This design was run with modified .lib files in place of the original ASAP7 PDK's. Gate delays, capacitances and power were changed (see the excerpt below), so these are not the results of the original ASAP7. The PDK's .lef, .gds and wire RC files are unchanged.

`src/rtl/rv32i_types.sv`:
```
// Shared RV32I types for the memory stage.
//   rv32i_opcode   : major opcodes
//   load_funct3_t  : load width/sign selector
//   store_funct3_t : store width selector
//   lsu_state_t    : load/store unit FSM states
// Helpers decode alignment, byte enables and lane-replicated store data.
package rv32i_types;

    typedef enum logic [6:0] {
        OpLui   = 7'b0110111,
        OpAuipc = 7'b0010111,
        OpJal   = 7'b1101111,
        OpJalr  = 7'b1100111,
        OpBr    = 7'b1100011,
        OpLoad  = 7'b0000011,
        OpStore = 7'b0100011,
        OpImm   = 7'b0010011,
        OpReg   = 7'b0110011,
        OpCsr   = 7'b1110011
    } rv32i_opcode;

    typedef enum logic [2:0] {
        Lb  = 3'b000,
        Lh  = 3'b001,
        Lw  = 3'b010,
        Lbu = 3'b100,
        Lhu = 3'b101
    } load_funct3_t;

    typedef enum logic [2:0] {
        Sb = 3'b000,
        Sh = 3'b001,
        Sw = 3'b010
    } store_funct3_t;

    typedef enum logic [1:0] {
        StIdle,
        StAccess,
        StResp
    } lsu_state_t;

    // Unknown widths fall back to word rules.
    function automatic logic is_misaligned(logic is_store, logic [2:0] funct3,
                                           logic [1:0] addr_lo);
        logic byte_op;
        logic half_op;
        byte_op = is_store ? (funct3 == Sb) : ((funct3 == Lb) || (funct3 == Lbu));
        half_op = is_store ? (funct3 == Sh) : ((funct3 == Lh) || (funct3 == Lhu));
        if (byte_op) begin
            return 1'b0;
        end else if (half_op) begin
            return addr_lo[0];
        end
        return addr_lo != 2'b00;
    endfunction

    function automatic logic [3:0] store_mbe(logic [2:0] funct3, logic [1:0] addr_lo);
        case (funct3)
            Sb:      return 4'b0001 << addr_lo;
            Sh:      return 4'b0011 << addr_lo;
            default: return 4'b1111;
        endcase
    endfunction

    // Replicate narrow data across all lanes so memory can pick by byte enable.
    function automatic logic [31:0] store_wdata(logic [2:0] funct3, logic [31:0] wdata);
        case (funct3)
            Sb:      return {4{wdata[7:0]}};
            Sh:      return {2{wdata[15:0]}};
            default: return wdata;
        endcase
    endfunction

endpackage

```
`src/rtl/load_data_align.sv`:
```
// Load data alignment: selects the addressed lane of a read word and extends it.
//   rdata_i   : 32-bit word from memory
//   addr_lo_i : byte offset within the word
//   funct3_i  : load width/sign selector (unknown codes behave as lw)
//   data_o    : aligned, sign/zero-extended result
module load_data_align
    import rv32i_types::*;
(
    input  logic [31:0] rdata_i,
    input  logic [1:0]  addr_lo_i,
    input  logic [2:0]  funct3_i,
    output logic [31:0] data_o
);

    logic [7:0]  byte_sel;
    logic [15:0] half_sel;

    always_comb begin
        case (addr_lo_i)
            2'd0:    byte_sel = rdata_i[7:0];
            2'd1:    byte_sel = rdata_i[15:8];
            2'd2:    byte_sel = rdata_i[23:16];
            default: byte_sel = rdata_i[31:24];
        endcase
        half_sel = addr_lo_i[1] ? rdata_i[31:16] : rdata_i[15:0];

        case (funct3_i)
            Lb:      data_o = {{24{byte_sel[7]}}, byte_sel};
            Lbu:     data_o = {24'd0, byte_sel};
            Lh:      data_o = {{16{half_sel[15]}}, half_sel};
            Lhu:     data_o = {16'd0, half_sel};
            default: data_o = rdata_i;
        endcase
    end

endmodule

```
`src/rtl/load_store_unit.sv`:
```
// MEM-stage load/store unit. Accepts one request at a time from EX/MEM, runs the
// data-memory handshake, aligns load data and returns a registered writeback result.
//   clk, rst                   : clock, synchronous active-high reset
//   req_*/opcode/funct3/addr/wdata/rd/ld_reg _i : request from EX/MEM
//   stall_o                    : freeze upstream while an access is pending
//   mem_*                      : data-memory strobes, address, byte enables, data, response
//   wb_*_o, misalign_o, mem_err_o : one-cycle writeback result to MEM/WB
module load_store_unit
    import rv32i_types::*;
#(
    parameter int unsigned TIMEOUT_CYC = 256
) (
    input  logic        clk,
    input  logic        rst,
    input  logic        req_valid_i,
    input  logic [6:0]  opcode_i,
    input  logic [2:0]  funct3_i,
    input  logic [31:0] addr_i,
    input  logic [31:0] wdata_i,
    input  logic [4:0]  rd_i,
    input  logic        ld_reg_i,
    output logic        stall_o,
    output logic [31:0] mem_addr_o,
    output logic        mem_read_o,
    output logic        mem_write_o,
    output logic [3:0]  mem_mbe_o,
    output logic [31:0] mem_wdata_o,
    input  logic        mem_resp_i,
    input  logic [31:0] mem_rdata_i,
    output logic        wb_valid_o,
    output logic [4:0]  wb_rd_o,
    output logic [31:0] wb_data_o,
    output logic        wb_ld_reg_o,
    output logic        misalign_o,
    output logic        mem_err_o
);

    localparam int unsigned    CntW   = $clog2(TIMEOUT_CYC + 1);
    localparam logic [CntW-1:0] CntMax = CntW'(TIMEOUT_CYC);

    lsu_state_t      state_q;
    logic [CntW-1:0] cnt_q, cnt_d;
    logic            is_store_q;
    logic [2:0]      funct3_q;
    logic [1:0]      addr_lo_q;
    logic [4:0]      rd_q;
    logic            ld_reg_q;

    logic [31:0] mem_addr_q, mem_wdata_q, wb_data_q;
    logic        mem_read_q, mem_write_q, wb_valid_q, wb_ld_reg_q, misalign_q, mem_err_q;
    logic [3:0]  mbe_q;
    logic [4:0]  wb_rd_q;

    logic        is_load_in, is_store_in, req_is_mem, req_misal;
    logic [31:0] ld_data;

    assign is_load_in  = opcode_i == OpLoad;
    assign is_store_in = opcode_i == OpStore;
    assign req_is_mem  = is_load_in | is_store_in;
    assign req_misal   = is_misaligned(is_store_in, funct3_i, addr_i[1:0]);
    assign cnt_d       = cnt_q + 1'b1;

    // RESP accepts like IDLE, so only ACCESS (or an aligned access being accepted) stalls.
    assign stall_o = (state_q == StAccess) | (req_valid_i & req_is_mem & ~req_misal);

    load_data_align u_align (
        .rdata_i   (mem_rdata_i),
        .addr_lo_i (addr_lo_q),
        .funct3_i  (funct3_q),
        .data_o    (ld_data)
    );

    always_ff @(posedge clk) begin
        if (rst) begin
            state_q     <= StIdle;
            cnt_q       <= '0;
            is_store_q  <= 1'b0;
            funct3_q    <= 3'd0;
            addr_lo_q   <= 2'd0;
            rd_q        <= 5'd0;
            ld_reg_q    <= 1'b0;
            mem_addr_q  <= 32'd0;
            mem_read_q  <= 1'b0;
            mem_write_q <= 1'b0;
            mbe_q       <= 4'd0;
            mem_wdata_q <= 32'd0;
            wb_valid_q  <= 1'b0;
            wb_rd_q     <= 5'd0;
            wb_data_q   <= 32'd0;
            wb_ld_reg_q <= 1'b0;
            misalign_q  <= 1'b0;
            mem_err_q   <= 1'b0;
        end else begin
            wb_valid_q <= 1'b0;
            misalign_q <= 1'b0;
            mem_err_q  <= 1'b0;
            case (state_q)
                StIdle, StResp: begin
                    state_q <= StIdle;
                    if (req_valid_i) begin
                        if (!req_is_mem) begin
                            wb_valid_q  <= 1'b1;
                            wb_rd_q     <= rd_i;
                            wb_data_q   <= addr_i;
                            wb_ld_reg_q <= ld_reg_i;
                        end else if (req_misal) begin
                            wb_valid_q  <= 1'b1;
                            misalign_q  <= 1'b1;
                            wb_rd_q     <= rd_i;
                            wb_data_q   <= 32'd0;
                            wb_ld_reg_q <= 1'b0;
                        end else begin
                            state_q     <= StAccess;
                            cnt_q       <= '0;
                            is_store_q  <= is_store_in;
                            funct3_q    <= funct3_i;
                            addr_lo_q   <= addr_i[1:0];
                            rd_q        <= rd_i;
                            ld_reg_q    <= ld_reg_i;
                            mem_addr_q  <= {addr_i[31:2], 2'b00};
                            mem_read_q  <= is_load_in;
                            mem_write_q <= is_store_in;
                            mbe_q       <= is_store_in ? store_mbe(funct3_i, addr_i[1:0])
                                                       : 4'b1111;
                            mem_wdata_q <= store_wdata(funct3_i, wdata_i);
                        end
                    end
                end
                StAccess: begin
                    if (mem_resp_i || (cnt_d == CntMax)) begin
                        state_q     <= StResp;
                        mem_read_q  <= 1'b0;
                        mem_write_q <= 1'b0;
                        wb_valid_q  <= 1'b1;
                        wb_rd_q     <= rd_q;
                        mem_err_q   <= ~mem_resp_i;
                        wb_data_q   <= (mem_resp_i && !is_store_q) ? ld_data : 32'd0;
                        wb_ld_reg_q <= mem_resp_i & ~is_store_q & ld_reg_q;
                    end else begin
                        cnt_q <= cnt_d;
                    end
                end
                default: state_q <= StIdle;
            endcase
        end
    end

    assign mem_addr_o  = mem_addr_q;
    assign mem_read_o  = mem_read_q;
    assign mem_write_o = mem_write_q;
    assign mem_mbe_o   = mbe_q;
    assign mem_wdata_o = mem_wdata_q;
    assign wb_valid_o  = wb_valid_q;
    assign wb_rd_o     = wb_rd_q;
    assign wb_data_o   = wb_data_q;
    assign wb_ld_reg_o = wb_ld_reg_q;
    assign misalign_o  = misalign_q;
    assign mem_err_o   = mem_err_q;

endmodule
```
`config.mk`:
```
export PLATFORM = asap7
export DESIGN_NAME = load_store_unit
export DESIGN_NICKNAME = d
export VERILOG_FILES = /design/src/rtl/rv32i_types.sv /design/src/rtl/load_data_align.sv /design/src/rtl/load_store_unit.sv
export SDC_FILE = /design/constraint.sdc
export NUM_CORES = 1
export LEC_CHECK = 0
export BUFFER_PORTS_ARGS = -buffer_cell BUFx2_ASAP7_75t_R
export CORE_MARGIN = 1
export CORE_UTILIZATION = 40
export CORNER = TC
export DETAILED_ROUTE_END_ITERATION = 12
export PLACE_DENSITY = 0.66
export SYNTH_ARGS = -nofsm -noshare
export SYNTH_HDL_FRONTEND = slang
export SYNTH_SLANG_ARGS = --single-unit
export TC_NLDM_LIB_FILES = /design/modified/asap7sc7p5t_AO_RVT_TT_nldm_211120.lib /design/modified/asap7sc7p5t_INVBUF_RVT_TT_nldm_220122.lib /design/modified/asap7sc7p5t_OA_RVT_TT_nldm_211120.lib /design/modified/asap7sc7p5t_SIMPLE_RVT_TT_nldm_211120.lib /design/modified/asap7sc7p5t_SEQ_RVT_TT_nldm_220123.lib
```
`constraint.sdc`:
```
# times in ps, capacitances in fF
create_clock -name clk -period 350 [get_ports clk]
set_input_delay 17.5 -clock clk [delete_from_list [all_inputs] [get_ports clk]]
set_output_delay 17.5 -clock clk [all_outputs]
set_load 1 [all_outputs]
```
`asap7_excerpts/config.mk`:
```
# From asap7/config.mk (excerpt)
# A value set with ?= is a default, which the design's own settings replace.
export DONT_USE_CELLS          = *x1p*_ASAP7* *xp*_ASAP7*
export DONT_USE_CELLS          += SDF* ICG*
export IO_PLACER_H             ?= M4
export IO_PLACER_V             ?= M5
export PLACE_DENSITY ?= 0.60
export MIN_ROUTING_LAYER       ?= M2
export MIN_CLK_ROUTING_LAYER   ?= M4
export MAX_ROUTING_LAYER       ?= M7
```
`asap7_excerpts/tech.lef`:
```
# From asap7/lef/asap7_tech_1x_201209.lef (excerpt)
LAYER M1
  TYPE ROUTING ;
  DIRECTION VERTICAL ;
  PITCH 0.036 ;
  WIDTH 0.018 ;
END M1
LAYER M2
  TYPE ROUTING ;
  DIRECTION HORIZONTAL ;
  WIDTH 0.018 ;
  PITCH 0.045 0.036 ;
END M2
LAYER M3
  TYPE ROUTING ;
  DIRECTION VERTICAL ;
  PITCH 0.036 ;
  WIDTH 0.018 ;
END M3
LAYER M4
  TYPE ROUTING ;
  DIRECTION HORIZONTAL ;
  PITCH 0.048 ;
  WIDTH 0.024 ;
END M4
LAYER M5
  TYPE ROUTING ;
  DIRECTION VERTICAL ;
  PITCH 0.048 ;
  WIDTH 0.024 ;
END M5
LAYER M6
  TYPE ROUTING ;
  DIRECTION HORIZONTAL ;
  PITCH 0.064 ;
  WIDTH 0.032 ;
END M6
LAYER M7
  TYPE ROUTING ;
  DIRECTION VERTICAL ;
  PITCH 0.064 ;
  WIDTH 0.032 ;
  TYPE ROUTING ;
  DIRECTION VERTICAL ;
END M7
# From asap7/lef/asap7sc7p5t_28_R_1x_220121a.lef (excerpt)
SITE asap7sc7p5t
  CLASS CORE ;
  SIZE 0.054 BY 0.270 ;
END asap7sc7p5t
```
`asap7_excerpts/setRC.tcl`:
```
# From asap7/setRC.tcl (excerpt)
# kohm/um and fF/um, for estimates until the routed wires are extracted.
set_layer_rc -layer M2 -resistance 4.62311E-02 -capacitance 1.84542E-01
set_layer_rc -layer M3 -resistance 3.63251E-02 -capacitance 1.53955E-01
set_layer_rc -layer M4 -resistance 2.03083E-02 -capacitance 1.89434E-01
set_layer_rc -layer M5 -resistance 1.93005E-02 -capacitance 1.71593E-01
set_layer_rc -layer M6 -resistance 1.18619E-02 -capacitance 1.76146E-01
set_layer_rc -layer M7 -resistance 1.25311E-02 -capacitance 1.47030E-01
set_wire_rc -signal -resistance 3.23151E-02 -capacitance 1.73323E-01
set_wire_rc -clock -resistance 5.13971E-02 -capacitance 1.44549E-01
```
`asap7_excerpts/modified/cells.lib`:
```
/* modified .lib: these are not the original PDK's values */
/* An excerpt, not the whole library; the values are the modified ones that the flow read. It holds,
   for a selection of cell families, the type with the most total area after synthesis of run 1.
   Some cells of the worst setup path after layout of run 1 are included. Delay tables are given for
   some arcs of that path, cut to the rows and columns near its slews and loads. Further tables are
   examples, with their first few index points only. All files have the units and conditions of the
   first. Other cells, attributes and tables are omitted. */
/* /design/modified/asap7sc7p5t_AO_RVT_TT_nldm_211120.lib (modified) */
library (asap7sc7p5t_AO_RVT_TT_nldm_211120) {
  delay_model : table_lookup;
  capacitive_load_unit (1,ff);
  leakage_power_unit : "1pW";
  time_unit : "1ps";
  voltage_unit : "1V";
  nom_voltage : 0.7;
  lu_table_template (delay_template_7x7_x1) {
    variable_1 : input_net_transition;
    variable_2 : total_output_net_capacitance;
  }
  power_lut_template (power_template_7x7_x1) {
    variable_1 : input_transition_time;
    variable_2 : total_output_net_capacitance;
  }
  cell (AO21x1_ASAP7_75t_R) {
    area : 0.08748;
    leakage_power () {
      value : 89.7864;
    }
    pin (Y) {
      direction : output;
      function : "(A1 * A2) + (B)";
      internal_power () {
        related_pin : "B";
        when : "(!A1 * !A2)";
        rise_power (power_template_7x7_x1) {
          index_1 ("5, 10, 20");
          index_2 ("0.72, 1.44");
          values ( \
            "0.128361, 0.13351", \
            "0.123078, 0.127936", \
            "0.117902, 0.121996" \
          );
        }
      }
    }
    pin (A1) {
      direction : input;
      capacitance : 0.561585;
      rise_capacitance : 0.561585;
      fall_capacitance : 0.552954;
    }
    pin (A2) {
      direction : input;
      capacitance : 0.57572;
      rise_capacitance : 0.57572;
      fall_capacitance : 0.575306;
    }
    pin (B) {
      direction : input;
      capacitance : 0.576444;
      rise_capacitance : 0.570155;
      fall_capacitance : 0.576444;
    }
  }
  cell (AO21x2_ASAP7_75t_R) {
    area : 0.10206;
    pin (Y) {
      direction : output;
      function : "(A1 * A2) + (B)";
      timing () {
        related_pin : "A2";
        timing_sense : positive_unate;
        timing_type : combinational;
        cell_fall (delay_template_7x7_x1) {
          index_1 ("20, 40");
          index_2 ("5.76, 11.52, 23.04");
          values ( \
            "26.0257, 33.088, 46.3913", \
            "30.1671, 37.2475, 50.5642" \
          );
        }
      }
    }
    pin (A1) {
      direction : input;
      capacitance : 0.561902;
      rise_capacitance : 0.561902;
      fall_capacitance : 0.554254;
    }
    pin (A2) {
      direction : input;
      capacitance : 0.577518;
      rise_capacitance : 0.577518;
      fall_capacitance : 0.577112;
    }
    pin (B) {
      direction : input;
      capacitance : 0.57817;
      rise_capacitance : 0.570858;
      fall_capacitance : 0.57817;
    }
  }
}
/* /design/modified/asap7sc7p5t_INVBUF_RVT_TT_nldm_220122.lib (modified) */
library (asap7sc7p5t_INVBUF_RVT_TT_nldm_211120) {
  lu_table_template (delay_template_7x7_x1) {
    variable_1 : input_net_transition;
    variable_2 : total_output_net_capacitance;
  }
  cell (BUFx2_ASAP7_75t_R) {
    area : 0.0729;
    leakage_power () {
      value : 167.804;
    }
    pin (Y) {
      direction : output;
      function : "A";
    }
    pin (A) {
      direction : input;
      capacitance : 0.705248;
      rise_capacitance : 0.705248;
      fall_capacitance : 0.705184;
    }
  }
  cell (BUFx3_ASAP7_75t_R) {
    area : 0.08748;
    pin (Y) {
      direction : output;
      function : "A";
      timing () {
        related_pin : "A";
        timing_sense : positive_unate;
        timing_type : combinational;
        cell_fall (delay_template_7x7_x1) {
          index_1 ("20, 40, 80");
          index_2 ("5.76, 11.52, 23.04, 46.08");
          values ( \
            "18.7418, 23.099, 31.5984, 48.3789", \
            "23.06, 27.5473, 35.9665, 52.7185", \
            "29.0734, 33.7141, 42.216, 58.9748" \
          );
        }
      }
    }
    pin (A) {
      direction : input;
      capacitance : 0.831059;
      rise_capacitance : 0.831059;
      fall_capacitance : 0.831027;
    }
  }
  cell (INVx1_ASAP7_75t_R) {
    area : 0.04374;
    leakage_power () {
      value : 47.5777;
    }
    pin (Y) {
      direction : output;
      function : "!A";
      timing () {
        related_pin : "A";
        timing_sense : negative_unate;
        timing_type : combinational;
        cell_rise (delay_template_7x7_x1) {
          index_1 ("5, 10");
          index_2 ("0.72, 1.44, 2.88");
          values ( \
            "7.73601, 11.0222, 17.4446", \
            "9.74328, 13.0098, 19.3904" \
          );
        }
      }
    }
    pin (A) {
      direction : input;
      capacitance : 0.626127;
      rise_capacitance : 0.626127;
      fall_capacitance : 0.625843;
    }
  }
}
/* /design/modified/asap7sc7p5t_OA_RVT_TT_nldm_211120.lib (modified) */
library (asap7sc7p5t_OA_RVT_TT_nldm_211120) {
  lu_table_template (delay_template_7x7_x1) {
    variable_1 : input_net_transition;
    variable_2 : total_output_net_capacitance;
  }
  power_lut_template (power_template_7x7_x1) {
    variable_1 : input_transition_time;
    variable_2 : total_output_net_capacitance;
  }
  cell (OA211x2_ASAP7_75t_R) {
    area : 0.11664;
    leakage_power () {
      value : 158.446;
    }
    pin (Y) {
      direction : output;
      function : "(A1 * B * C) + (A2 * B * C)";
      timing () {
        related_pin : "A1";
        timing_sense : positive_unate;
        timing_type : combinational;
        cell_fall (delay_template_7x7_x1) {
          index_1 ("10, 20, 40, 80");
          index_2 ("1.44, 2.88, 5.76");
          values ( \
            "34.8779, 39.0457, 45.7821", \
            "37.3611, 41.5509, 48.3116", \
            "42.6267, 46.7622, 53.4685", \
            "51.3003, 55.6717, 62.5911" \
          );
        }
      }
      internal_power () {
        related_pin : "C";
        when : "(!A1 * A2 * B)";
        rise_power (power_template_7x7_x1) {
          index_1 ("5, 10, 20");
          index_2 ("1.44, 2.88");
          values ( \
            "0.291922, 0.30151", \
            "0.288864, 0.298669", \
            "0.286686, 0.295739" \
          );
        }
      }
    }
    pin (A1) {
      direction : input;
      capacitance : 0.473449;
      rise_capacitance : 0.468629;
      fall_capacitance : 0.473449;
    }
    pin (A2) {
      direction : input;
      capacitance : 0.501401;
      rise_capacitance : 0.501151;
      fall_capacitance : 0.501401;
    }
    pin (B) {
      direction : input;
      capacitance : 0.381998;
      rise_capacitance : 0.381998;
      fall_capacitance : 0.375923;
    }
    pin (C) {
      direction : input;
      capacitance : 0.39232;
      rise_capacitance : 0.39232;
      fall_capacitance : 0.38398;
    }
  }
}
/* /design/modified/asap7sc7p5t_SIMPLE_RVT_TT_nldm_211120.lib (modified) */
library (asap7sc7p5t_SIMPLE_RVT_TT_nldm_211120) {
  lu_table_template (delay_template_7x7_x1) {
    variable_1 : input_net_transition;
    variable_2 : total_output_net_capacitance;
  }
  cell (AND2x2_ASAP7_75t_R) {
    area : 0.08748;
    leakage_power () {
      value : 95.863;
    }
    pin (Y) {
      direction : output;
      function : "(A * B)";
      timing () {
        related_pin : "A";
        timing_sense : positive_unate;
        timing_type : combinational;
        cell_fall (delay_template_7x7_x1) {
          index_1 ("40, 80, 160");
          index_2 ("2.88, 5.76, 11.52, 23.04");
          values ( \
            "28.9146, 33.2843, 41.2918, 56.7872", \
            "37.2668, 41.8512, 49.9629, 65.4485", \
            "49.0601, 53.9248, 62.1445, 77.7121" \
          );
        }
      }
    }
    pin (A) {
      direction : input;
      capacitance : 0.434993;
      rise_capacitance : 0.434993;
      fall_capacitance : 0.423093;
    }
    pin (B) {
      direction : input;
      capacitance : 0.47369;
      rise_capacitance : 0.473422;
      fall_capacitance : 0.47369;
    }
  }
  cell (NAND2x1_ASAP7_75t_R) {
    area : 0.08748;
    leakage_power () {
      value : 55.6537;
    }
    pin (Y) {
      direction : output;
      function : "(!A) + (!B)";
      timing () {
        related_pin : "A";
        timing_sense : negative_unate;
        timing_type : combinational;
        cell_rise (delay_template_7x7_x1) {
          index_1 ("5, 10");
          index_2 ("0.72, 1.44, 2.88");
          values ( \
            "11.8299, 15.2091, 21.8", \
            "13.7854, 17.2756, 23.8445" \
          );
        }
      }
    }
    pin (A) {
      direction : input;
      capacitance : 1.21793;
      rise_capacitance : 1.21793;
      fall_capacitance : 1.17338;
    }
    pin (B) {
      direction : input;
      capacitance : 1.21811;
      rise_capacitance : 1.21628;
      fall_capacitance : 1.21811;
    }
  }
  cell (NOR2x1_ASAP7_75t_R) {
    area : 0.08748;
    leakage_power () {
      value : 91.9103;
    }
    pin (Y) {
      direction : output;
      function : "(!A * !B)";
      timing () {
        related_pin : "A";
        timing_sense : negative_unate;
        timing_type : combinational;
        cell_rise (delay_template_7x7_x1) {
          index_1 ("5, 10");
          index_2 ("0.72, 1.44, 2.88");
          values ( \
            "7.97669, 10.388, 15.1384", \
            "9.26898, 11.6994, 16.4744" \
          );
        }
      }
    }
    pin (A) {
      direction : input;
      capacitance : 1.01137;
      rise_capacitance : 0.97338;
      fall_capacitance : 1.01137;
    }
    pin (B) {
      direction : input;
      capacitance : 1.02735;
      rise_capacitance : 1.02735;
      fall_capacitance : 1.02486;
    }
  }
  cell (OR3x1_ASAP7_75t_R) {
    area : 0.08748;
    leakage_power () {
      value : 99.7744;
    }
    pin (Y) {
      direction : output;
      function : "(A) + (B) + (C)";
    }
    pin (A) {
      direction : input;
      capacitance : 0.644745;
      rise_capacitance : 0.644745;
      fall_capacitance : 0.642459;
    }
    pin (B) {
      direction : input;
      capacitance : 0.602838;
      rise_capacitance : 0.5905;
      fall_capacitance : 0.602838;
    }
    pin (C) {
      direction : input;
      capacitance : 0.603149;
      rise_capacitance : 0.589661;
      fall_capacitance : 0.603149;
    }
  }
  cell (OR4x1_ASAP7_75t_R) {
    area : 0.10206;
    pin (Y) {
      direction : output;
      function : "(A) + (B) + (C) + (D)";
      timing () {
        related_pin : "C";
        timing_sense : positive_unate;
        timing_type : combinational;
        cell_fall (delay_template_7x7_x1) {
          index_1 ("20, 40");
          index_2 ("1.44, 2.88, 5.76, 11.52");
          values ( \
            "40.9731, 47.2326, 57.7255, 76.4447", \
            "44.6261, 50.8753, 61.3473, 80.0993" \
          );
        }
      }
    }
    pin (A) {
      direction : input;
      capacitance : 0.649831;
      rise_capacitance : 0.649831;
      fall_capacitance : 0.645823;
    }
    pin (B) {
      direction : input;
      capacitance : 0.601522;
      rise_capacitance : 0.589771;
      fall_capacitance : 0.601522;
    }
    pin (C) {
      direction : input;
      capacitance : 0.597077;
      rise_capacitance : 0.585362;
      fall_capacitance : 0.597077;
    }
    pin (D) {
      direction : input;
      capacitance : 0.618283;
      rise_capacitance : 0.604723;
      fall_capacitance : 0.618283;
    }
  }
  cell (TIELOx1_ASAP7_75t_R) {
    area : 0.04374;
    leakage_power () {
      value : 1.15891;
    }
    pin (L) {
      direction : output;
      function : "0";
    }
  }
}
/* /design/modified/asap7sc7p5t_SEQ_RVT_TT_nldm_220123.lib (modified) */
library (asap7sc7p5t_SEQ_RVT_TT_nldm_220123) {
  lu_table_template (delay_template_7x7) {
    variable_1 : input_net_transition;
    variable_2 : total_output_net_capacitance;
  }
  power_lut_template (passive_power_template_7x1) {
    variable_1 : input_transition_time;
  }
  cell (DFFHQNx1_ASAP7_75t_R) {
    area : 0.2916;
    leakage_power () {
      value : 268.792;
    }
    pin (QN) {
      direction : output;
      function : "IQN";
      timing () {
        related_pin : "CLK";
        timing_sense : non_unate;
        timing_type : rising_edge;
        cell_fall (delay_template_7x7) {
          index_1 ("10, 20, 40");
          index_2 ("0.72, 1.44, 2.88");
          values ( \
            "54.2056, 60.2215, 69.7856", \
            "57.9677, 63.9853, 73.5474", \
            "64.4509, 70.4592, 80.0194" \
          );
        }
      }
    }
    pin (CLK) {
      direction : input;
      capacitance : 0.545946;
      rise_capacitance : 0.545637;
      fall_capacitance : 0.545946;
      internal_power () {
        when : "(!D * !QN)";
        fall_power (passive_power_template_7x1) {
          index_1 ("5, 10");
          values ( \
            "0.556622, 0.553293" \
          );
        }
      }
    }
    pin (D) {
      direction : input;
      capacitance : 0.642645;
      rise_capacitance : 0.642645;
      fall_capacitance : 0.639062;
    }
    ff (IQN,IQNN) {
      clocked_on : "CLK";
      next_state : "!D";
    }
  }
}
```
(results with the modified .lib)
Yosys cells after proc, flatten, opt, wreduce, memory -nomap -nowiden
Index checks and enable logic that the tools add are counted.

$add $sub $neg: 1. Shift-type cells: 2. Bitwise operators: 14. Reductions and logical operators: 18. Multiplexer cells: 53. Equal/unequal tests: 19.

Operators with widths (number): $mux 32 (5); $pmux 32 s2 (2); $pmux 32 s4 (1); $mux 9 (4); $mux 1 (25); $pmux 8 s3 (1); $mux 5 (4); $pmux 9 s2 (1); $mux 16 (1); $eq 3x3->1 const B (4); $pmux 5 s2 (1); $reduce_and 5->1 (2); $add 9x1->9 const B (1); $eq 9x9->1 const B (1); $ne 2x2->1 const B (4); $not 1->1 (8); $pmux 1 s2 (4); $pmux 4 s2 (1); $reduce_and 4->1 (2); $eq 7x2->1 const B (1); $eq 7x6->1 const B (1); $eq 3x1->1 const B (2); $logic_not 3->1 (2); $and 1x1->1 (4); 18 further kinds (25).

Input bits: 116. Logic and storage cells: 125. Output and inout port bits: 112. Flip-flop bits (word level): 132.

Logic depth before layout (Yosys ltp)
Gate-level depths: netlist of run 1.

Depth after elaboration: 10. Gate-level depth with buffers: 7.

Hierarchy
Synthesis of run 1 repeated with hierarchy kept, for this count alone.

Cell total of the unflattened synthesis: 835. Area, all modules: 102.235 um^2.

Modules (own cells, without submodules): load_store_unit (cells an instance 700, area each 88.763 um^2, sequential area each 38.491 um^2, times used 1); load_data_align (cells an instance 135, area each 13.472 um^2, sequential area each 0.000 um^2, times used 1).

Least setup slack after synthesis of run 1
OpenSTA, ideal clock, no wires.

Path kind: register to register. Start point: register cnt_q[0]. End point: register wb_data_q[22] (netlist: wb_data_o[22]). Buffers on the path: 1. Setup slack: 48.8 ps. Cell stages (with the launch flop): 7. Arrival time: 279.4 ps. Library setup time: 21.8 ps. Path through: DFFHQNx1 OR4x1 OR4x1 AO21x2 NAND2x2 BUFx3 OA221x2.

Cells in the longest elaborated chain, start to end: 5.

RTL lines: start, declared (RTL line load_store_unit.sv:42) `logic [CntW-1:0] cnt_q, cnt_d;`; start signal, assigned (RTL line load_store_unit.sv:140) `cnt_q <= cnt_d;`; $add 9x1->9 (RTL line load_store_unit.sv:61) `assign cnt_d = cnt_q + 1'b1;`; $eq 9x9->1 (RTL line load_store_unit.sv:130) `if (mem_resp_i || (cnt_d == CntMax)) begin`; $logic_or 1x1->1 (RTL line load_store_unit.sv:130); $ne 2x1->1 (no source line); $reduce_and 4->1 (no source line); end signal, assigned (RTL line load_store_unit.sv:104) `wb_data_q <= addr_i;`; end signal, assigned (RTL line load_store_unit.sv:137) `wb_data_q <= (mem_resp_i && !is_store_q) ? ld_data : 32'd0;`; end, declared (RTL line load_store_unit.sv:49) `logic [31:0] mem_addr_q, mem_wdata_q, wb_data_q;`.

No other way between the ends. A chain may end at the register's enable or synchronous reset.

Worst setup path after layout of run 1
Start point: register cnt_q[3]. End point: register wb_data_q[6] (netlist: wb_data_o[6]).

The elaborated chain is that of the path after synthesis.

Cells and area after synthesis of run 1, for the excerpt's cell types
Cells by type: DFFHQNx1 (number 132, total area 38.491 um^2); OA211x2 (number 89, total area 10.381 um^2); AO21x1 (number 113, total area 9.885 um^2); AND2x2 (number 62, total area 5.424 um^2); INVx1 (number 124, total area 5.424 um^2); BUFx2 (number 71, total area 5.176 um^2); NAND2x1 (number 20, total area 1.750 um^2); OR3x1 (number 20, total area 1.750 um^2); NOR2x1 (number 13, total area 1.137 um^2); OR4x1 (number 3, total area 0.306 um^2); BUFx3 (number 2, total area 0.175 um^2); AO21x2 (number 1, total area 0.102 um^2); TIELOx1 (number 1, total area 0.044 um^2); types not in the excerpt (21) (number 206, total area 28.591 um^2); all cells (number 857, total area 108.636 um^2).

Worst setup path after layout of run 1, arc by arc
Extracted parasitics: loads include the wires, and delays are computed at the effective capacitance, not at the whole load.

Path kind: register to register. Clock arrival at the launching flip-flop: 59.4 ps.

Arcs: DFFHQNx1 (pins CLK -> QN, transitions rise -> fall, wire delay to the input 0.0 ps, input slew 10.7 ps, load capacitance 2.10 fF, arc delay 64.8 ps, arrival at the output 124.2 ps); OR4x1 (pins D -> Y, transitions fall -> fall, wire delay to the input 0.2 ps, input slew 34.8 ps, load capacitance 3.79 fF, arc delay 53.1 ps, arrival at the output 177.5 ps); OR4x1 (pins C -> Y, transitions fall -> fall, wire delay to the input 0.3 ps, input slew 34.5 ps, load capacitance 3.73 fF, arc delay 52.7 ps, arrival at the output 230.5 ps); AO21x2 (pins A2 -> Y, transitions fall -> fall, wire delay to the input 0.5 ps, input slew 34.2 ps, load capacitance 9.02 fF, arc delay 32.7 ps, arrival at the output 263.7 ps); BUFx3 (pins A -> Y, transitions fall -> fall, wire delay to the input 0.5 ps, input slew 26.9 ps, load capacitance 20.84 fF, arc delay 25.9 ps, arrival at the output 290.2 ps); AND2x2 (pins A -> Y, transitions fall -> fall, wire delay to the input 11.3 ps, input slew 51.5 ps, load capacitance 6.68 fF, arc delay 36.6 ps, arrival at the output 338.1 ps); OA211x2 (pins A1 -> Y, transitions fall -> fall, wire delay to the input 0.9 ps, input slew 24.8 ps, load capacitance 0.88 fF, arc delay 37.0 ps, arrival at the output 376.0 ps).

Arrival time: 376.1 ps. Required time: 402.3 ps. Setup slack: 26.2 ps.

(results with the modified .lib)
==> impl_metrics.tcl, run 1 <==
set metrics [dict create \
    start_kind "flip-flop" \
    htree_num_levels 4 \
    syn_to_final_growth_pct 29.9 \
    cts_tree "built" \
    critPathCaptureType "flip-flop" \
    hold_violations 0 \
    grt_pass1_vias 8877 \
    synth_warnings 1 \
    overflow 0 \
    post-route-util 0.531 \
    critPathArrivalTime_ps 376 \
    cts_inserted_buffers 17 \
    hold_class "in2reg" \
    n_antenna_cell 0 \
    cts_max_path_buffers 2 \
    synth-seq-cells 132 \
    slew_viol_final 0 \
    dr.pass1.iters 4 \
    dieArea_um2 341 \
    fp.dieW_um 18.5 \
    drive_above_1_share 0.561 \
    syn_area_um2 109 \
    finalSetupViolations 0 \
    maxCapViolCount 0 \
    avgSynthCellArea_um2 0.127 \
    numPortBuffers 225 \
    clockRootBuffer "BUFx4" \
    grt_first_pass_wirelength_um 4660 \
    synthCells 857 \
    tightestPinTransition_ps 110 \
    numClockSinks 132 \
    gr-usage-all-layers 0.108 \
    worstSetupPathType "reg2reg" \
    hpwl_um 2250 \
    drt-initial-drc-count 203 \
    synth_area_leaders "DFFHQNx1 (35%), OA211x2 (9.6%), AO21x1 (9.1%)" \
    crit_slowest_cell "DFFHQNx1" \
    postLayoutCellArea_um2 141 \
    cts_resized 0 \
    skew_ps 4.08 \
    required_ps 402 \
    routed_wl_um 3120 \
    clock_latency_ps 60 \
    synthFlopType "DFFHQNx1" \
    place_area_um2 125 \
    place_congestion 0.563 \
    routedWlPerCell_um 2.38 \
    worst_ir_drop_vdd_v 0.00513 \
    via_count 9731 \
    coreArea_um2 266 \
    fmax_mhz 3090 \
    yosysSeqAreaShare 0.354 \
    crit_path_cell_trace "OR4x1 -> OR4x1 -> AO21x2 -> BUFx3 -> AND2x2 -> OA211x2" \
    max-slew-margin-rel 0.656 \
    finalNetCount 1291 \
    ys_types 34 \
    initial_utilization 0.408 \
    io-pin-count 228 \
    critPathMostFrequentCell "OR4x1" \
    rsz0062_at_grt "no" \
    clk_pin_slew_worst_paths_ps 13 \
    drc 0 \
    antenna_left 0 \
    cp_slowest_stage_delay_ps 65 \
    grt_max_degree 51 \
    synth_top_cell_by_area "DFFHQNx1" \
    vias_per_cell 7.44 \
    synthArstFlopShare 0 \
    power_leakage_uw 0.144 \
    fin_cells 1308 \
    finalSetupTns_ps 0 \
    status "finished clean" \
    place_inst 1156 \
    power_density_nw_per_um2 9390 \
    min_period_ps 324 \
    row_count 60 \
    synth_top_cell_area_share 0.354 \
    die_h_um 18.5 \
    cp_max_fo 30 \
    period_share 0.925 \
]
[logic make-up after synthesis]
family,share of synthesized area
compound gates,0.408
buf+inv,0.103
flops,0.354
other cells,0.000403
simple gates,0.134
[through the flow]
step	power [uW]	setup WS [ps]	hold slack, ps
after floorplan	565	48.8	18.4
after global placement	621	37.0	36.8
after detailed placement	622	34.2	37.0
after CTS	1330	34.8	0.0486
after global routing	1350	20.8	0.238
final	1330	26.2	1.51
[layer usage]
layer  track usage  vias to the layer above  wire length [um]
M3           0.203                      706              1440
M6               0                        0                 0
M4          0.0323                      176               313
M1               -                     3698                 -
M2           0.251                     5151              1180
M7               0                        -                 0
M5          0.0431                        0               190
[cell type report]
| type | instances | area (um^2) |
|---|---|---|
| Clock buffer | 23 | 5.29 |
| Clock inverter | 9 | 1.76 |
| Fill cell | 1396 | 125 |
| Inverter | 124 | 5.45 |
| Multi-Input combinational cell | 524 | 58.9 |
| Sequential cell | 132 | 38.5 |
| Tap cell | 120 | 3.50 |
| Tie cell | 2 | 0.0875 |
| Timing Repair Buffer | 374 | 27.7 |
[path summary, 6_finish.rpt]
path                 start      endpoint  slack (ps)  cells after the start
hold / removal     rd_i[3]    wb_rd_o[3]           2                      6
hold reg to reg   cnt_q[8]      cnt_q[8]          58                      1
setup / recovery  cnt_q[3]  wb_data_o[6]          26                      6
setup reg to reg  cnt_q[3]  wb_data_o[6]          26                      6
[cells in the mapped netlist (2+ instances only)]
cell type and instances:
DFFHQNx1 132, INVx1 124, AO21x1 113, OA211x2 89, BUFx2 71, AND2x2 62, OA21x2 36, AO32x1 28
NAND2x1 20, OA31x2 20, OR3x1 20, OA221x2 17, AND3x1 16, AOI21x1 15, NOR2x1 13, OR2x2 13
OA22x2 12, AND4x1 11, AO22x1 9, AO31x2 8, AO221x1 7, BUFx6f 3, OAI21x1 3, OR4x1 3
AOI221x1 2, BUFx3 2
[timing repair]
| action | CTS | global route |
|---|---|---|
| hold buffers | 116 | 4 |
| setup endpoints to repair | 0 | 0 |
| hold endpoints to repair | 91 | 4 |
| setup buffers | 0 | 0 |
[cell usage in the layout, fill, tap and decap left out, drive strengths merged, types with 13 or more instances in the layout]
master / netlist / layout
AND2: 62 / 62
AND3: 16 / 16
AO21: 114 / 114
AO32: 28 / 28
AOI21: 15 / 15
BUF: 76 / 397
DFFHQN: 132 / 132
INV: 124 / 129
NAND2: 21 / 21
NOR2: 13 / 13
OA21: 36 / 36
OA211: 89 / 89
OA221: 17 / 17
OA31: 20 / 20
OR2: 13 / 13
OR3: 20 / 20
[registers in the layout, indices dropped and copies added (netlist names)]
register / cells
addr_lo_q: 2
cnt_q: 9
funct3_q: 3
is_store_q: 1
ld_reg_q: 1
mem_addr_o: 30
mem_err_o: 1
mem_mbe_o: 4
mem_read_o: 1
mem_wdata_o: 32
mem_write_o: 1
misalign_o: 1
rd_q: 5
state_q: 2
wb_data_o: 32
wb_ld_reg_o: 1
wb_rd_o: 5
wb_valid_o: 1
[worst max-delay path, delay by kind of cell, from the launching register on]
family                 cells  cell delay [ps]
buffers and inverters      1               26
and+or+nand+nor            3              142
AOI/OAI and AO/OA          2               70
DFF                        1               65
[power by group]
| part | switching [uW] | total, uW | internal, uW | leakage [uW] |
|---|---|---|---|---|
| clock | 240 | 685 | 445 | 0.0110 |
| combinational | 77.5 | 189 | 112 | 0.0984 |
| sequential | 3.35 | 452 | 448 | 0.0342 |
Note: power is estimated with default switching activity, not from simulation.
==> run 2, diff against run 1 <==
--- a/config.mk
+++ b/config.mk
@@ -11,6 +11,7 @@
 export CORNER = TC
 export DETAILED_ROUTE_END_ITERATION = 12
 export PLACE_DENSITY = 0.66
+export REMOVE_ABC_BUFFERS = 1
 export SYNTH_ARGS = -nofsm -noshare
 export SYNTH_HDL_FRONTEND = slang
 export SYNTH_SLANG_ARGS = --single-unit
(results with the modified .lib)
==> run 2 against run 1 <==
Total power down 8.9%. Setup slack worse by 14 ps. Sequential cell count unchanged. Hold slack worse by 0.14 ps. Non-clock buffer count down 7. Cell count down 0.69%. Sequential share of layout area up 0.48 points. Clock power down 17%. Largest power group unchanged.
==> impl_metrics.tcl, run 2 (same netlist as run 1, synthesis figures left out) <==
set metrics [dict create \
    power_leakage_uw 0.140 \
    place_congestion 0.562 \
    hold_depth 5 \
    antenna_left 0 \
    die_h_um 18.5 \
    numClockSinks 132 \
    layout_common_cells "BUFx2 (344), DFFHQNx1 (132), INVx1 (124), AO21x1 (113), OA211x2 (89)" \
    skew_ps 4.29 \
    finalNetCount 1284 \
    dr.pass1.iters 4 \
    start_kind "flip-flop" \
    finalSetupTns_ps 0 \
    grt_max_degree 63 \
    hpwl_um 2090 \
    io-pin-count 228 \
    fmax_mhz 2960 \
    gr-usage-all-layers 0.107 \
    cp_max_fo 17 \
    crit_start "cnt_q[1]" \
    routedWlPerCell_um 2.37 \
    dieArea_um2 341 \
    coreArea_um2 266 \
    worst_ir_drop_vdd_v 0.00365 \
    period_share 0.966 \
    drc 0 \
    r2r_start "cnt_q[1]" \
    hold_violations 0 \
    cts_max_path_buffers 2 \
    htree_num_levels 4 \
    final_common_cell "BUFx2" \
    crit_slowest_cell "DFFHQNx1" \
    crit_path_cell_trace "OR4x1 -> OR4x1 -> AOI21x1 -> OA31x2 -> OA31x2" \
    numPortBuffers 225 \
    status "finished clean" \
    route.m4.wl_um 395 \
    clock_latency_ps 60 \
    cts_setup_buffers 0 \
    cp_num_buf_inv 0 \
    via_count 9647 \
    tightestPinTransition_ps 130 \
    finalSetupViolations 0 \
    worstHoldEndpoint "cnt_q[1]" \
    cp_slowest_stage_delay_ps 77 \
    hold_class "in2reg" \
    vias_per_cell 7.43 \
    overflow 0 \
    required_ps 393 \
    post-route-util 0.522 \
    min_period_ps 338 \
    crit_family "compound AO/OA/AOI/OAI gates" \
    clockRootBuffer "BUFx4" \
    worstHoldStart "rst" \
    hold-worst-slack_ps 1.38 \
    m3WireLength_um 1410 \
    power_density_nw_per_um2 8710 \
    clk_pin_slew_worst_paths_ps 11 \
    slew_viol_final 0 \
    max-slew-margin-rel 0.593 \
    rr_endpoint "wb_data_o[4]" \
    critPathArrivalTime_ps 381 \
    syn_to_final_growth_pct 27.7 \
    fp.dieW_um 18.5 \
    rsz0062_at_grt "no" \
    nFillCells 1407 \
    cts_inserted_buffers 17 \
    drive_above_1_share 0.557 \
    n_antenna_cell 0 \
    initial_utilization 0.408 \
    critPathCaptureType "flip-flop" \
    row_count 60 \
    cts_resized 0 \
    routed_wl_um 3080 \
    rr_worst_depth 5 \
    regToRegSetupSlack_ps 12 \
    grt_pass1_vias 8708 \
    maxCapViolCount 0 \
    wirelength_m2_um 1180 \
    worstSetupPathType "reg2reg" \
    cts_hold_buf 119 \
    drt-initial-drc-count 283 \
    grt_first_pass_wirelength_um 4680 \
    cts_tree "built" \
]
-- run 2: per-layer routing --
layer / vias up / global-route usage
M7: - / 0
M6: 0 / 0
M5: 2 / 0.0251
M4: 100 / 0.0403
M3: 680 / 0.205
M2: 5183 / 0.254
M1: 3682 / -
-- run 2: cell type report --
| type | count | area [um^2] | share of cell area |
|---|---|---|---|
| Clock buffer | 22 | 4.33 | 0.0312 |
| Clock inverter | 8 | 0.685 | 0.00494 |
| Inverter | 124 | 5.45 | 0.0393 |
| Multi-Input combinational cell | 524 | 58.9 | 0.425 |
| Sequential cell | 132 | 38.5 | 0.278 |
| Tap cell | 120 | 3.50 | 0.0252 |
| Tie cell | 2 | 0.0875 | 0.000631 |
| Timing Repair Buffer | 367 | 27.3 | 0.197 |
-- run 2: worst reg2reg max path, stage delays in order (launching register included) --
cell and delay, ps:
DFFHQNx1 77, OR4x1 56, OR4x1 53, AOI21x1 51
OA31x2 54, OA31x2 30
-- run 2: how the worst max path moves through the flow --
| stage | slack [ps] | endpoint | cells past startpoint |
|---|---|---|---|
| after global placement | 19 | wb_ld_reg_o | 5 |
| after detailed placement | 16 | wb_data_o[3] | 5 |
| after global routing | 6 | wb_data_o[1] | 5 |
| final | 12 | wb_data_o[4] | 5 |
| after floorplan | -262 | cnt_q[7] | 5 |
| after CTS | 17 | wb_data_o[4] | 5 |
-- run 2: stage by stage --
stage                     cells  area, um^2  worst slack [ps]  total power [uW]
after floorplan             782         103              -262               556
final                      1299         139              12.0              1210
after detailed placement   1150         125              15.8               620
after CTS                  1299         139              17.1              1210
after global routing       1299         139              6.20              1230
after global placement     1150         125              18.6               620
-- run 2: power breakdown --
| part | switching, uW | internal, uW |
|---|---|---|
| Combinational | 76.4 | 111 |
| Clock | 218 | 350 |
| Sequential | 3.20 | 449 |
| Total | 298 | 910 |
==> run 3, diff against run 2 <==
--- a/config.mk
+++ b/config.mk
@@ -6,10 +6,11 @@
 export NUM_CORES = 1
 export LEC_CHECK = 0
 export BUFFER_PORTS_ARGS = -buffer_cell BUFx2_ASAP7_75t_R
-export CORE_MARGIN = 1
 export CORE_UTILIZATION = 40
 export CORNER = TC
+export CTS_BUF_LIST = BUFx8_ASAP7_75t_R
 export DETAILED_ROUTE_END_ITERATION = 12
+export HOLD_SLACK_MARGIN = 2.0
 export PLACE_DENSITY = 0.66
 export REMOVE_ABC_BUFFERS = 1
 export SYNTH_ARGS = -nofsm -noshare
(results with the modified .lib)
==> run 3 against run 2 <==
Fmax rose by 0.95%. Register-to-register slack improved by 3 ps. Via count fell by 3.8%. Sequential power barely moved. Global-route usage fell by 0.34 points. First-iteration DRC count fell by 12%. Clock skew rose by 1.1 ps. Cell count fell by 5.6%. Core utilization fell by 2.3 points. Largest cell class unchanged.
==> impl_metrics.tcl, run 3 (same netlist as run 1, synthesis figures left out) <==
set metrics [dict create \
    grt_max_degree 63 \
    cts_tree "built" \
    hold_violations 0 \
    place_inst 1150 \
    rr_worst_depth 5 \
    clk_pin_slew_worst_paths_ps 12 \
    routedWlPerCell_um 2.43 \
    seqPwrFrac 0.415 \
    numPortBuffers 225 \
    cts_inserted_buffers 17 \
    total_power_uw 1090 \
    critPathCaptureType "flip-flop" \
    fin_cells 1226 \
    drive_above_1_share 0.528 \
    overflow 0 \
    finalSetupTns_ps 0 \
    cts_max_path_buffers 2 \
    rr_endpoint "wb_data_o[4]" \
    via_count 9276 \
    row_count 60 \
    slew_viol_final 0 \
    vias_per_cell 7.57 \
    place_congestion 0.562 \
    regToRegSetupSlack_ps 15 \
    drc 0 \
    cts_resized 0 \
    layout_common_cells "BUFx2 (271), DFFHQNx1 (132), INVx1 (124), AO21x1 (113), OA211x2 (89)" \
    postLayoutCellArea_um2 133 \
    n_antenna_cell 0 \
    routed_wl_um 2980 \
    period_share 0.957 \
    grt_first_pass_wirelength_um 4520 \
    status "finished clean" \
    final_common_cell "BUFx2" \
    power_leakage_uw 0.132 \
    max-slew-margin-rel 0.600 \
    p_int_uw 805 \
    skew_ps 5.41 \
    setup.worst_path.end "wb_data_o[4]" \
    hold-worst-slack_ps 3.99 \
    hold_depth 4 \
    crit_start "cnt_q[1]" \
    die_h_um 18.5 \
    switchingPower_uw 283 \
    syn_to_final_growth_pct 22.1 \
    start_kind "flip-flop" \
    initial_utilization 0.408 \
    finalSetupViolations 0 \
    cp_max_fo 17 \
    power_density_nw_per_um2 8210 \
    place_area_um2 125 \
    maxCapViolCount 0 \
    swShare 0.260 \
    fp.dieW_um 18.5 \
    worst_ir_drop_vdd_v 0.00350 \
    antenna_left 0 \
    critPathArrivalTime_ps 363 \
    required_ps 378 \
    finalNetCount 1211 \
    grt_pass1_vias 8274 \
    dieArea_um2 341 \
    clock_latency_ps 46 \
    clockRootBuffer "BUFx8" \
    numClockSinks 132 \
    htree_num_levels 4 \
    gr-usage-all-layers 0.103 \
    dr.pass1.iters 4 \
    io-pin-count 228 \
    worstSetupPathType "reg2reg" \
    pwr-share-clk 0.430 \
    hpwl_um 2090 \
    min_period_ps 335 \
    combPwrFrac 0.156 \
    nFillCells 1391 \
    coreArea_um2 266 \
    rsz0062_at_grt "no" \
    drt-initial-drc-count 248 \
    hold_class "in2reg" \
    fmax_mhz 2990 \
    tightestPinTransition_ps 128 \
    r2r_start "cnt_q[1]" \
]
[run 3: changes by cell type in the layout (fill, tap and decap cells not counted), sizes merged]
cell	previous run	this run
BUF	389	313
INV	132	135
[run 3: how the worst min path moves through the flow]
stage	startpoint	to	slack, ps
after floorplan	rst	mem_read_o	9
after global placement	addr_i[1]	mem_mbe_o[2]	37
after detailed placement	addr_i[1]	mem_mbe_o[2]	37
after CTS	addr_i[25]	mem_addr_o[25]	2
after global routing	rd_i[0]	rd_q[0]	2
final	addr_i[0]	mem_mbe_o[2]	4
[run 3: power groups by stage]
stage          sequential, uW  clock (uW)  combinational [uW]
5_1_grt                   451         485                 177
2_1_floorplan             462           0                93.7
6_report                  451         468                 169
4_1_cts                   452         471                 169
3_5_place_dp              462           0                 158
3_3_place_gp              462           0                 157
[run 3: per-stage QoR]
stage | util | setup WS, ps
final | 0.499 | 15.2
after global routing | 0.499 | 7.52
after CTS | 0.497 | 18.6
after detailed placement | 0.470 | 15.8
after global placement | 0.470 | 18.6
after floorplan | - | -262
[run 3: per-layer routing]
metal,vias to the layer above,track usage,wire (um)
M3,650,0.191,1340
M7,-,0,0
M4,98,0.0406,381
M1,3536,-,-
M6,0,0,0
M5,0,0.0282,104
M2,4992,0.249,1150
[run 3: worst max-delay path, stage by stage, from the launching register on]
cell,delay [ps]
DFFHQNx1,77
OR4x1,55
OR4x1,53
AOI21x1,50
OA31x2,50
OA31x2,30
[run 3: what timing repair did]
item / 4_1_cts / 5_1_grt
hold buffers: 41 / 5
setup buffers: 0 / 0
endpoints found under the hold margin: 44 / 5
[run 3: area by class of cell]
| class | instances | area, um^2 | share of cell area |
|---|---|---|---|
| multi-input combinational | 524 | 58.9 | 0.444 |
| sequential | 132 | 38.5 | 0.290 |
| timing repair buffer | 294 | 21.9 | 0.165 |
| inverter | 124 | 5.45 | 0.0411 |
| tap | 120 | 3.50 | 0.0264 |
| clock buffer | 19 | 3.32 | 0.0251 |
| clock inverter | 11 | 0.904 | 0.00682 |
| tie | 2 | 0.0875 | 0.000660 |
